===== config.mk =====
export PLATFORM = ihp-sg13g2
export DESIGN_NAME = cpu_clk_ctrl
export DESIGN_NICKNAME = d
export VERILOG_FILES = /design/src/rtl/cpu_clk_ctrl.sv
export SDC_FILE = /design/constraint.sdc
export NUM_CORES = 1
export LEC_CHECK = 0
export BUFFER_PORTS_ARGS = -buffer_cell sg13g2_buf_2
export CORE_ASPECT_RATIO = 1.25
export CORE_MARGIN = 20
export CORE_UTILIZATION = 55
export CTS_BUF_LIST = sg13g2_buf_4 sg13g2_buf_8
export CTS_CLUSTER_DIAMETER = 120
export DETAILED_ROUTE_END_ITERATION = 8
export HOLD_SLACK_MARGIN = 0.02
export PLACE_DENSITY = 0.77
export SLEW_MARGIN = 20
export SYNTH_ARGS = -nofsm -noshare
export SYNTH_HDL_FRONTEND = slang
export SYNTH_SLANG_ARGS = --single-unit

===== constraint.sdc =====
create_clock -name CLK_in -period 3.55 [get_ports CLK_in]
set_input_delay 0 -clock CLK_in [delete_from_list [all_inputs] [get_ports CLK_in]]
set_output_delay 0 -clock CLK_in [all_outputs]
set_load 0.1 [all_outputs]

===== src/rtl/cpu_clk_ctrl.sv =====
// Execution-clock controller for the single-cycle CPU.
// A prescaler derives the timebase tick. The tick drives the 7-seg digit scan,
// the button debouncer and the run-mode step divider. A small FSM turns run
// requests or debounced button presses into one-cycle CPU clock-enable pulses.
module cpu_clk_ctrl #(
  parameter int DIV_COUNT      = 50000,
  parameter int RUN_DIV        = 500,
  parameter int DEBOUNCE_TICKS = 20
) (
  input  logic        CLK_in,
  input  logic        Reset,
  input  logic        Mode_run,
  input  logic        Step_btn,
  input  logic        Halt,
  output logic        CPU_en,
  output logic        Scan_tick,
  output logic [1:0]  Scan_sel,
  output logic [1:0]  State,
  output logic [15:0] Step_count
);

  localparam int PW = (DIV_COUNT > 1) ? $clog2(DIV_COUNT) : 1;
  localparam int RW = (RUN_DIV > 1) ? $clog2(RUN_DIV) : 1;
  localparam int DW = $clog2(DEBOUNCE_TICKS + 1);

  localparam logic [PW-1:0] PRESC_MAX = PW'(DIV_COUNT - 1);
  localparam logic [RW-1:0] RUN_MAX   = RW'(RUN_DIV - 1);
  localparam logic [DW-1:0] DEB_LAST  = DW'(DEBOUNCE_TICKS - 1);

  localparam logic [1:0] S_IDLE   = 2'b00;
  localparam logic [1:0] S_RUN    = 2'b01;
  localparam logic [1:0] S_STEP   = 2'b10;
  localparam logic [1:0] S_HALTED = 2'b11;

  logic [PW-1:0] r_presc;
  logic [1:0]    r_scan_sel;
  logic          r_sync1;
  logic          r_sync2;
  logic          r_db_level;
  logic [DW-1:0] r_db_cnt;
  logic [RW-1:0] r_run_cnt;
  logic [1:0]    r_state;
  logic          r_cpu_en;
  logic [15:0]   r_step_count;

  logic          w_tick;
  logic          w_step_req;
  logic          w_run_req;
  logic [1:0]    w_state_next;
  logic          w_en_next;

  // The tick is decoded from the terminal count so it lines up with the wrap.
  assign w_tick = (r_presc == PRESC_MAX);

  // A press is accepted on the tick where the counter would reach the limit
  // with a high sample; that same cycle is the step request.
  assign w_step_req = w_tick && r_sync2 && !r_db_level && (r_db_cnt == DEB_LAST);

  // Run requests only exist while running.
  assign w_run_req = w_tick && (r_state == S_RUN) && (r_run_cnt == RUN_MAX);

  // Free-running timebase prescaler, independent of the FSM state.
  always_ff @(posedge CLK_in or negedge Reset) begin
    if (!Reset)      r_presc <= '0;
    else if (w_tick) r_presc <= '0;
    else             r_presc <= r_presc + PW'(1);
  end

  // Digit-scan select advances after every tick, even when halted.
  always_ff @(posedge CLK_in or negedge Reset) begin
    if (!Reset)      r_scan_sel <= 2'd0;
    else if (w_tick) r_scan_sel <= r_scan_sel + 2'd1;
  end

  // Two-flop synchroniser for the raw push-button.
  always_ff @(posedge CLK_in or negedge Reset) begin
    if (!Reset) begin
      r_sync1 <= 1'b0;
      r_sync2 <= 1'b0;
    end else begin
      r_sync1 <= Step_btn;
      r_sync2 <= r_sync1;
    end
  end

  // Debouncer: a new level must be seen on consecutive ticks before it is taken.
  always_ff @(posedge CLK_in or negedge Reset) begin
    if (!Reset) begin
      r_db_level <= 1'b0;
      r_db_cnt   <= '0;
    end else if (w_tick) begin
      if (r_sync2 != r_db_level) begin
        if (r_db_cnt == DEB_LAST) begin
          r_db_level <= r_sync2;
          r_db_cnt   <= '0;
        end else begin
          r_db_cnt <= r_db_cnt + DW'(1);
        end
      end else begin
        r_db_cnt <= '0;
      end
    end
  end

  // Run-mode divider; held at zero outside RUN so every entry starts fresh.
  always_ff @(posedge CLK_in or negedge Reset) begin
    if (!Reset)                r_run_cnt <= '0;
    else if (r_state != S_RUN) r_run_cnt <= '0;
    else if (w_tick)           r_run_cnt <= (r_run_cnt == RUN_MAX) ? '0 : r_run_cnt + RW'(1);
  end

  // Next-state and enable decode. Halt is checked first so a coincident
  // request never produces a pulse; the enable is never requested on the
  // cycle it is already high, which keeps pulses separated.
  always_comb begin
    w_state_next = r_state;
    w_en_next    = 1'b0;
    case (r_state)
      S_IDLE: begin
        if (Mode_run)        w_state_next = S_RUN;
        else if (w_step_req) w_state_next = S_STEP;
      end
      S_RUN: begin
        if (Halt)                        w_state_next = S_HALTED;
        else if (!Mode_run)              w_state_next = S_IDLE;
        else if (w_run_req && !r_cpu_en) w_en_next    = 1'b1;
      end
      S_STEP: begin
        // First STEP cycle schedules the pulse; the pulse cycle returns to IDLE.
        if (Halt)           w_state_next = S_HALTED;
        else if (!r_cpu_en) w_en_next    = 1'b1;
        else                w_state_next = S_IDLE;
      end
      S_HALTED: begin
        if (w_step_req && !Halt) w_state_next = S_IDLE;
      end
      default: w_state_next = S_IDLE;
    endcase
  end

  // State, enable pulse and issued-step counter registers.
  always_ff @(posedge CLK_in or negedge Reset) begin
    if (!Reset) begin
      r_state      <= S_IDLE;
      r_cpu_en     <= 1'b0;
      r_step_count <= 16'h0000;
    end else begin
      r_state  <= w_state_next;
      r_cpu_en <= w_en_next;
      if (r_cpu_en) r_step_count <= r_step_count + 16'd1;
    end
  end

  assign CPU_en     = r_cpu_en;
  assign Scan_tick  = w_tick;
  assign Scan_sel   = r_scan_sel;
  assign State      = r_state;
  assign Step_count = r_step_count;

endmodule


==> summary by stage, run 1 <==
GRT
After global routing, the most crowded layer is Metal2. For this run, the total global-route usage over all layers was measured as 6.00%. The number of global-route vias before repair came to 2187. The first global-routing pass estimated 12.7 mm of wire. Global routing used 8.65% of the available Metal3 tracks. For this run, global-route usage on Metal4 was measured as 0.281%.

For this run the aggregate overflow at the end of global routing stands at 0. Entering global routing, the biggest net connects 9 pins. Global routing used 16.0% of the available Metal2 tracks. The initial antenna violation count is 0.

Yosys
After technology mapping, the gate count stands at 283. dfrbpq_1 takes more of the synthesized area than any other cell. Among all flip-flop cells after synthesis, the most frequent one is dfrbpq_1. The number of synthesis warnings is 1.

The portion of synthesized cell area occupied by the leading cell type is 52.8%. The net count after synthesis is 288. Summing every instance area after synthesis gives 5010 um2.

The sequential-to-total area share from yosys stat is 52.8%. In this run, synthesis produced a sequential element count of 54. Each instance of the synthesized netlist takes up on average 17.7 um2. The count of unique library cells instantiated by Yosys is 29.

By area the synthesized netlist is led by dfrbpq_1, xnor2_1, nand3_1, nand4_1, xor2_1.

STA
Measured against its own limit, the worst slew margin works out to 82.3%. The final count of negative-setup-slack endpoints is 0. After routing, the total negative slack on setup checks comes to 0 ps. The share of the clock period used by the worst path is 57.4%. The count of final max-slew check failures is 0. The smallest clock period supported by the final layout is computed as 2040 ps. On the final layout, the worst clock skew is 4.56 ps. The final count of hold timing violations came to 0. The slew at the pin closest to its max-slew limit is 444 ps. The number of max-fanout violations in the final report came to 0. Timing would allow up to 0.491 GHz. Setup repair after global routing left no endpoint under its margin.

Setup path
The critical path endpoint category is a register. The worst setup path is launched from a register. The maximum net fanout on the critical path is 8. Data on the critical path is required at its endpoint by 3680 ps. Data on the critical path arrives at its endpoint at 2160 ps. By startpoint and endpoint, the worst setup path is classified as register to register.

Clocking
The maximum buffer depth of the clock tree is 2. The clock transition at the register clock pins on the worst setup and hold paths after CTS is 50 ps. Clock tree synthesis found a total of 54 sinks. The number of levels in the clock H-tree is 3. The count of cells resized by post-cts repair is 0. The tree is rooted in a buf_4. The clock insertion delay at the later pin of the skew report is 240 ps. The number of clock buffers added by TritonCTS is 9. The clock tree from TritonCTS is built.

Pwr
The static leakage is 223 nW. The worst ir drop on vdd is 2.28 mV. The power per cell area is 204 nW/um2.

Placement
The post-DP HPWL is 5.78 mm. Once placement finished, the instance area stood at 5300 um2. Routability-driven placement finished with a final weighted congestion of 0.472. The number of buffers added on ports is 26. The total placed cells including tap cells is 318.

Cells and area
Across the whole layout, storage elements account for 2650 um2. The count of antenna diodes in the layout is 0. The count of fill cells added during filler insertion is 438. The number of cells in the finished layout apart from fillers is 334. After routing the design area is 5520 um2. Compared with the post-synthesis result, the final layout area differs by 10.3%. The final layout contains 339 nets. The multi-input gate area in the final layout is 2230 um2. The post-route netlist has 12.3% of its cells at a drive strength greater than 1.

Floorplanning
The design received a total of 0 well taps at floorplan. The floorplan has 27 rows. The floorplan step set the die height to 147 um.

For this design the top-level I/O count stands at 27. For this configuration, the core starts out at a cell density of 57.8%. The region available for standard cell placement spans 8670 um2. The floorplan step set the die width to 125 um. The area of the die is 18400 um2.

Route
After detailed routing, the average wire length per cell comes to 23.0 um. The first TritonRoute pass finished after 4 iterations. Summed over all nets, wire length on Metal3 after detailed routing comes to 3.09 mm. The remaining antenna violation count after routing is 0. The final routed wirelength across all metal layers is 7.69 mm.

The Metal4 wirelength from detailed routing is 214 um. The vias after detailed routing is 2200. The iteration-0 DRC count of the detailed router is 105. The DRC violations left is 0. The detailed router put a total of 4.39 mm of wire on Metal2.

Dividing the detail-routed via count by the number of cells gives 6.59.

Status
The run finished with clean final reports.

Flow run
The reported max-cap violation count is 0.

Hold path
The path type of the worst min-delay path is register to register.
-- where the power goes --
group          total (mW)  internal, mW  switching [mW]
clock network       0.219        0.0951           0.123
registers           0.837         0.828         0.00896
logic              0.0719        0.0161          0.0558
total                1.13         0.939           0.188
-- Yosys cell counts, types with 6 or more instances --
master	number
dfrbpq_1	54
nand3_1	29
xnor2_1	21
nand2_1	19
nand4_1	18
nor2_1	16
nor3_1	16
o21ai_1	14
inv_1	13
xor2_1	12
nand2b_1	11
and2_1	10
mux2_1	6
nor4_1	6
-- area by class of cell --
class / instances / share of cell area, %
Multi-Input combinational cell: 209 / 40.4
Sequential cell: 54 / 47.9
Inverter: 13 / 1.28
Timing Repair Buffer: 47 / 7.85
Clock inverter: 2 / 0.197
Clock buffer: 9 / 2.37
-- repair_timing --
action / 4_1_cts / 5_1_grt
hold buffers: 5 / 0
setup buffers: 0 / 0
hold endpoints to repair: 5 / 0
-- cell usage in the layout, fill, tap and decap left out, types with 10 or more instances in the layout --
cell type,synthesis,final
and2_1,10,10
inv_1,13,15
xor2_1,12,12
dfrbpq_1,54,54
nand4_1,18,18
buf_2,2,26
o21ai_1,14,14
nand3_1,29,29
xnor2_1,21,21
nand2_1,19,19
nand2b_1,11,11
nor3_1,16,16
nor2_1,16,16
buf_1,4,16
-- sequential cells by signal (all words and copies together), names as in the netlist --
name        count
r_db_level      1
r_presc        16
Scan_sel        2
Step_count     16
r_sync2         1
State           2
r_db_cnt        5
CPU_en          1
r_sync1         1
r_run_cnt       9
-- critical path: stages (launching register included) --
cell,delay [ps]
dfrbpq_1,240
nand4_1,400
nor4_2,450
buf_1,240
and4_1,170
o21ai_1,60
dlygate4sd3_1,370
-- metrics by stage --
stage | util, % | power (mW) | hold WS (ps) | setup WS, ps
after floorplan | - | 0.896 | 32.2 | 2000
after global placement | 61.1 | 0.918 | 91.5 | 1910
after detailed placement | 61.1 | 0.919 | 90.9 | 1860
after CTS | 63.7 | 1.14 | 204 | 1520
after global routing | 63.7 | 1.16 | 195 | 1390
final | 63.7 | 1.13 | 200 | 1510
-- cell families after synthesis --
| logic type | synth area share, % |
|---|---|
| xor gates and xnor gates | 9.57 |
| AOI/OAI and AO/OA | 4.38 |
| and+or+nand+nor | 28.4 |
| muxes | 2.17 |
| DFF | 52.8 |
| buffers and inverters | 2.64 |
-- routing by layer --
metal | vias to the layer above | share of wire (%)
Metal2 | 1014 | 57
Metal1 | 1136 | -
Metal4 | 0 | 2.8
Metal5 | - | 0
Metal3 | 50 | 40
-- final timing paths --
| kind | slack [ps] | startpoint | end | cells past startpoint |
|---|---|---|---|---|
| worst max-delay path | 1510 | r_presc[0] | State[1] | 6 |
| worst min-delay path | 200 | r_sync1 | r_sync2 | 0 |
| worst max register to register | 1510 | r_presc[0] | State[1] | 6 |
| worst min register to register | 200 | r_sync1 | r_sync2 | 0 |
| max in group asynchronous | 2300 | Reset | r_run_cnt[6] | 6 |
| min in group asynchronous | 310 | Reset | r_sync1 | 2 |
Power figures use the tool's default switching activity.
==> run 2: changes to the inputs <==
- CORE_UTILIZATION: 55 -> 54
- PLACE_DENSITY: 0.77 -> 0.79
- clock period: 3.55 -> 1.8 ns (I/O delays scaled with it)
==> run 2 against run 1 <==
  * Final area about the same
  * Clock-buffer cell count unchanged
  * Setup slack got worse by 1300 ps
  * Critical path type is now register to output port
==> summary by stage, run 2 (synthesis results as in run 1) <==
Setup path
The maximum net fanout on the critical path is 8 (unchanged). The longest individual stage delay on the worst path is 290 ps (-160 ps). The worst setup path is captured at an output port. STA classifies the critical path startpoint as a register. The required time of the worst setup path is 1800 ps (-1880 ps). The signal on the critical path passes through nand4_1 > nor4_2 > buf_1 > and2_1 > buf_2. The worst endpoint data arrival time is 1580 ps (-580 ps). The number of logic stages on the critical path including buffering is 5 (-1). The startpoint-to-endpoint class of the critical path is register to output port. The family with the most delay on the worst path is simple AND/OR/NAND/NOR gates. The combined buffer and inverter count along the critical path came to 2 (unchanged). The cell depth of the worst flop-to-flop path is 5 (-1). On the critical path, the stage with the largest delay is an instance of nor4_2.

Cells and area
The final non-filler cell area is 5530 um2 (about the same). The count of fill cells added during filler insertion came to 449 (+2.5%). The multi-input gate area in the final layout is 2230 um2 (unchanged). The number of cells in the finished layout apart from fillers is 336 (+0.60%). The top cell types in the final layout, fill and taps aside, are dfrbpq_1, nand3_1, buf_2. The area growth from synthesis to layout is 10.4% (about the same).

The storage element area is 2650 um2 (unchanged). Leaving out fill and tap cells, the most frequent cell in the layout is dfrbpq_1. The net count reported at finish was 341 (+0.59%). The fraction of final layout cells sized beyond drive strength 1 is 12.2% (-0.073 points). The count of antenna diodes in the layout was 0 (unchanged).

Placement
The cell area after placement was 5320 um2 (+0.41%). The number of buffers added on ports is 26 (unchanged). The final weighted congestion in routability-driven placement came to 0.471 (-0.19%). The placement-stage worst setup slack is 333 ps (-1520 ps). The total placed cells including tap cells is 321 (+0.94%).

The post-DP HPWL is 6.08 mm (+5.2%).

GRT
The number of global-route vias before repair is 2177 (-0.46%). The wire length of the first global-routing pass was 13.3 mm (+5.1%). The maximum number of pins on one net before global-route repair was 9 (unchanged). The remaining global-route overflow is 0 (unchanged). The initial antenna violation count was 0 (unchanged). The total routing usage reported by global routing is 6.28% (+0.29 points).

STA
The upper clock frequency limit is 0.631 GHz. The final count of negative-setup-slack endpoints was 0 (unchanged). The number of max-fanout violations in the final report is 0 (unchanged).

Setup repair after global routing left no endpoint under its margin. The total negative slack came to 0 ps (unchanged). The slew at the pin closest to its max-slew limit is 362 ps (-81.8 ps). The clock tree skew after final layout was 7.29 ps (+2.73 ps).

The final count of hold timing violations came to 0 (unchanged). The final setup slack of the worst path is 215 ps (-1300 ps). The time the worst path needs with I/O delays and setup is 1580 ps. The count of final max-slew check failures is 0 (unchanged). Dividing the final minimum period by the clock period gives 88.0%.

The worst slew slack as a fraction of its limit was 85.5% (+3.3 points).

Clocking
The TritonCTS buffer count is 9 (unchanged). The number of levels in the clock H-tree is 3 (unchanged). The clock tree from TritonCTS is built.

The count of cells resized by post-cts repair is 0 (unchanged). The buffer count from post-CTS setup fixing is 0 (unchanged). The clock insertion delay at the later pin of the skew report was 230 ps (about the same). The clock transition at the register clock pins on the worst setup and hold paths after CTS is 50 ps (about the same).

The clock sink count is 54 (unchanged). CTS placed an instance of buf_4 at the clock tree root. The maximum buffer depth of the clock tree is 2 (unchanged).

Route
The iteration-0 DRC count of the detailed router is 137 (+30%). The final routed wirelength across all metal layers was 8.02 mm (+4.3%). The vias after detailed routing is 2171 (-1.3%). The remaining antenna violation count after routing is 0 (unchanged).

The first-pass detailed-route iteration total is 4 (unchanged). The DRC violations left was 0 (unchanged). The number of vias per cell is 6.46 (-1.9%). The wire length per cell after detailed routing was 23.9 um (+3.7%).

Floorplanning
The initial core utilization is 57.1% (-0.65 points). The horizontal die dimension is 126 um (+0.63%). The I/O pin count is 27 (unchanged). The tapcell count came to 0 (unchanged). The area of the die is 18600 um2 (+1.3%). The vertical die dimension is 148 um (+0.67%). The area of the core was 8770 um2 (+1.1%). The floorplan row count came to 27 (unchanged).

Pwr
The worst ir drop on vdd is 2.37 mV (+4.0%). The total chip power is 2.22 mW (+97%). The power per cell area was 403 nW/um2 (+97%). The static leakage came to 227 nW (+1.8%).

Hold path
The tightest min-delay check is of the register to register type. The number of instances on the worst hold path is 0 (unchanged).

Status
The run finished with clean final reports.

Flow run
The reported max-cap violation count is 0 (unchanged).
==> run 2: cell count changes in the layout (fill, tap and decap cells not counted), sizes merged <==
cell / previous run / this run
buf: 51 / 54
dlygate4sd3: 5 / 4
==> run 2: worst reg2reg max path, stage delays in order (launching register included) <==
cell and delay (ps):
dfrbpq_1 250, nand4_1 280, or3_1 280, buf_1 170
nor4_1 200, mux2_1 200
==> run 2: layout make-up <==
type                       count  area share, %
multi-input combinational    209           40.3
clock inverter                 2          0.197
sequential                    54           47.9
clock buffer                   9           2.36
inverter                      13           1.28
timing repair buffer          49           7.94
==> run 2: what timing repair did <==
action	CTS	global route
hold buffers	4	0
setup endpoints to repair	0	0
endpoints found under the hold margin	5	0
==> run 2: final timing paths <==
| path | startpoint | to | slack, ps |
|---|---|---|---|
| worst max-delay path | r_presc[0] | Scan_tick | 220 |
| worst min-delay path | r_sync1 | r_sync2 | 200 |
| worst max register to register | r_presc[0] | r_run_cnt[3] | 310 |
| worst min register to register | r_sync1 | r_sync2 | 200 |
| max in group asynchronous | Reset | r_presc[9] | 940 |
| min in group asynchronous | Reset | Step_count[15] | 380 |
==> run 2: power by group <==
part	internal, mW	total (mW)	switching [mW]
Combinational	0.0317	0.143	0.111
Sequential	1.63	1.65	0.0186
Clock	0.188	0.430	0.242
==> run 2: stage by stage <==
step                      hold slack [ps]  utilization (%)
final                                 197             63.0
after global routing                  202             63.0
after global placement               92.5             60.7
after CTS                             198             63.0
after detailed placement             92.1             60.7
after floorplan                      32.2                -
==> run 2: metal layers <==
metal	track usage, %	routed length, um	up-vias
Metal1	-	-	1140
Metal2	18.0	4910	999
Metal3	8.37	2950	32
Metal4	0	166	0
Metal5	0	0	-
==> run 3: changes to the inputs <==
- ABC_CLOCK_PERIOD_IN_PS: not set -> 1700
- CAP_MARGIN: not set -> 10
- CORE_UTILIZATION: 54 -> 55
- PLACE_DENSITY: 0.79 -> 0.77
- clock period: 1.8 -> 1.7 ns (I/O delays scaled with it)
==> run 3 against run 2 <==
  * Die area shrank 1.3%
  * Worst hold slack is essentially flat
  * Final area grew 0.43%
  * Sequential cell count is the same
  * Power grew 6.1%
  * Clock-buffer cell count is the same
  * Wire length shrank 0.56%
  * First-iteration DRC count shrank 21%
  * Highest routed layer unchanged
==> summary by stage, run 3 (synthesis results as in run 1) <==
Cells and area
The count of antenna diodes in the layout is 0 (unchanged). Compared with the post-synthesis result, the final layout area differs by 10.8%. The net count reported at finish was 344 (+0.88%). In the layout the commonest cells are dfrbpq_1, nand3_1, buf_2.

Leaving out fill and tap cells, the most frequent cell in the layout is dfrbpq_1. The fraction of final layout cells sized beyond drive strength 1 is 12.4% (+0.19 points). The number of cells in the finished layout apart from fillers is 339 (+0.89%).

Setup path
The worst endpoint data arrival time is 1490 ps (-90 ps). The required time of the worst setup path is 1700 ps (-100 ps). The startpoint-to-endpoint class of the critical path is register to output port. STA classifies the critical path endpoint as an output port.

The maximum net fanout on the critical path is 8 (unchanged). The category of the worst setup path launch point is a register.

Clocking
The clock insertion delay at the later pin of the skew report is 230 ps (about the same). TritonCTS built the clock tree. The TritonCTS buffer count is 9 (unchanged). The clock transition at the register clock pins on the worst setup and hold paths after CTS is 40 ps (about the same). The maximum buffer depth of the clock tree is 2 (unchanged). The clock sink count is 54 (unchanged). The number of levels in the clock H-tree is 3 (unchanged). The count of cells resized by post-cts repair was 0 (unchanged).

The cell at the root of the clock tree is buf_4.

STA
The number of max-fanout violations in the final report was 0 (unchanged). The clock tree skew after final layout came to 7.36 ps (+0.0757 ps). Of the available clock period, the critical path in the final layout requires 87.4%. The final count of hold timing violations is 0 (unchanged). The final count of negative-setup-slack endpoints came to 0 (unchanged). The total negative slack was 0 ps (unchanged). Setup repair after global routing left no endpoint under its margin. The worst slew slack as a fraction of its limit is 87.3% (+1.7 points). The count of final max-slew check failures was 0 (unchanged). Static timing analysis puts the maximum clock frequency at 0.673 GHz. Subtracting the final worst setup slack from the clock period gives 1490 ps. The slew at the pin closest to its max-slew limit is 320 ps (-42.9 ps).

Flow run
The reported max-cap violation count came to 0 (unchanged).

Floorplanning
The area of the die was 18400 um2 (-1.3%). The floorplan row count is 27 (unchanged). The I/O pin count is 27 (unchanged). The area of the core is 8670 um2 (-1.1%). The vertical die dimension was 147 um (-0.66%). The initial core utilization is 57.8% (+0.65 points). The horizontal die dimension is 125 um (-0.62%).

The tapcell count is 0 (unchanged).

GRT
The number of global-route vias before repair is 2130 (-2.2%). The total routing usage reported by global routing came to 6.08% (-0.20 points). The remaining global-route overflow was 0 (unchanged). The maximum number of pins on one net before global-route repair is 9 (unchanged). The wire length of the first global-routing pass came to 12.7 mm (-4.4%). The initial antenna violation count is 0 (unchanged).

Pwr
The worst ir drop on vdd is 3.58 mV (+51%). The static leakage was 220 nW (-3.0%). The power per cell area is 426 nW/um2 (+5.7%).

Placement
The number of buffers added on ports is 26 (unchanged). The post-DP HPWL is 6.07 mm (-0.14%). The total placed cells including tap cells is 324 (+0.93%). The final weighted congestion in routability-driven placement is 0.470 (-0.17%).

Status
The flow ran to the end, and the final reports show no timing, DRC or antenna violations.

Route
The top layer reached by signal wires is Metal4. The wire length per cell after detailed routing was 23.5 um (-1.4%). The Metal2 layer wirelength in the final routing came to 4.46 mm (-9.2%). The vias after detailed routing is 2171 (unchanged). The iteration-0 DRC count of the detailed router is 108 (-21%).

The final routed wirelength across all metal layers is 7.98 mm (-0.56%). The wire length on Metal3 is 3.23 mm (+9.8%). The number of vias per cell is 6.40 (-0.88%). The Metal4 wirelength from detailed routing is 285 um (+72%). The first-pass detailed-route iteration total is 4 (unchanged).

The remaining antenna violation count after routing is 0 (unchanged). The DRC violations left is 0 (unchanged).

Hold path
The path type of the worst min-delay path is register to register.
[run 3: changes by cell type in the layout (fill, tap and decap cells not counted), sizes merged]
cell	change
buf	+3
[run 3: repair_timing]
item                      in CTS  in global routing
setup buffers                  0                  0
hold endpoints to repair       5                  0
hold buffers                   4                  0
[run 3: where the power goes]
part	switching, mW	total [mW]	internal, mW
logic	0.118	0.152	0.0341
registers	0.0212	1.75	1.73
clock network	0.260	0.459	0.199
total	0.399	2.36	1.96
[run 3: per-layer routing]
| metal | up-vias | GRT usage [%] |
|---|---|---|
| Metal5 | - | 0 |
| Metal4 | 0 | 0 |
| Metal3 | 57 | 8.83 |
| Metal2 | 965 | 16.5 |
| Metal1 | 1149 | - |
[run 3: critical path: stages (launching register included)]
cell and delay (ps):
dfrbpq_1 230, nand4_1 170, buf_1 180, nor4_2 140, buf_1 190, and2_1 120, buf_2 210
[run 3: area by class of cell]
class | instances | area (um2)
fill | 445 | 3120
timing repair buffer | 52 | 463
clock inverter | 2 | 10.9
inverter | 13 | 70.8
sequential | 54 | 2650
clock buffer | 9 | 131
multi-input combinational | 209 | 2230
[run 3: path summary, 6_finish.rpt]
path | slack, ps | cells after the start | startpoint | to
setup / recovery | 210 | 6 | r_presc[1] | Scan_tick
setup reg to reg | 410 | 6 | r_presc[1] | r_db_cnt[1]
min in group asynchronous | 360 | 2 | Reset | r_db_cnt[3]
hold reg to reg | 200 | 0 | r_sync1 | r_sync2
hold / removal | 200 | 0 | r_sync1 | r_sync2
max in group asynchronous | 780 | 4 | Reset | Step_count[0]
[run 3: per-stage QoR]
| step | worst slack [ps] | instance area, um2 | power [mW] | hold slack (ps) | utilization (%) |
|---|---|---|---|---|---|
| after floorplan | 148 | 5010 | 1.87 | 32.2 | - |
| after detailed placement | 408 | 5340 | 1.92 | 93.4 | 61.6 |
| after global placement | 451 | 5340 | 1.92 | 92.5 | 61.6 |
| final | 214 | 5550 | 2.36 | 197 | 64.0 |
| after global routing | 77.4 | 5550 | 2.43 | 202 | 64.0 |
| after CTS | 181 | 5550 | 2.38 | 198 | 64.0 |
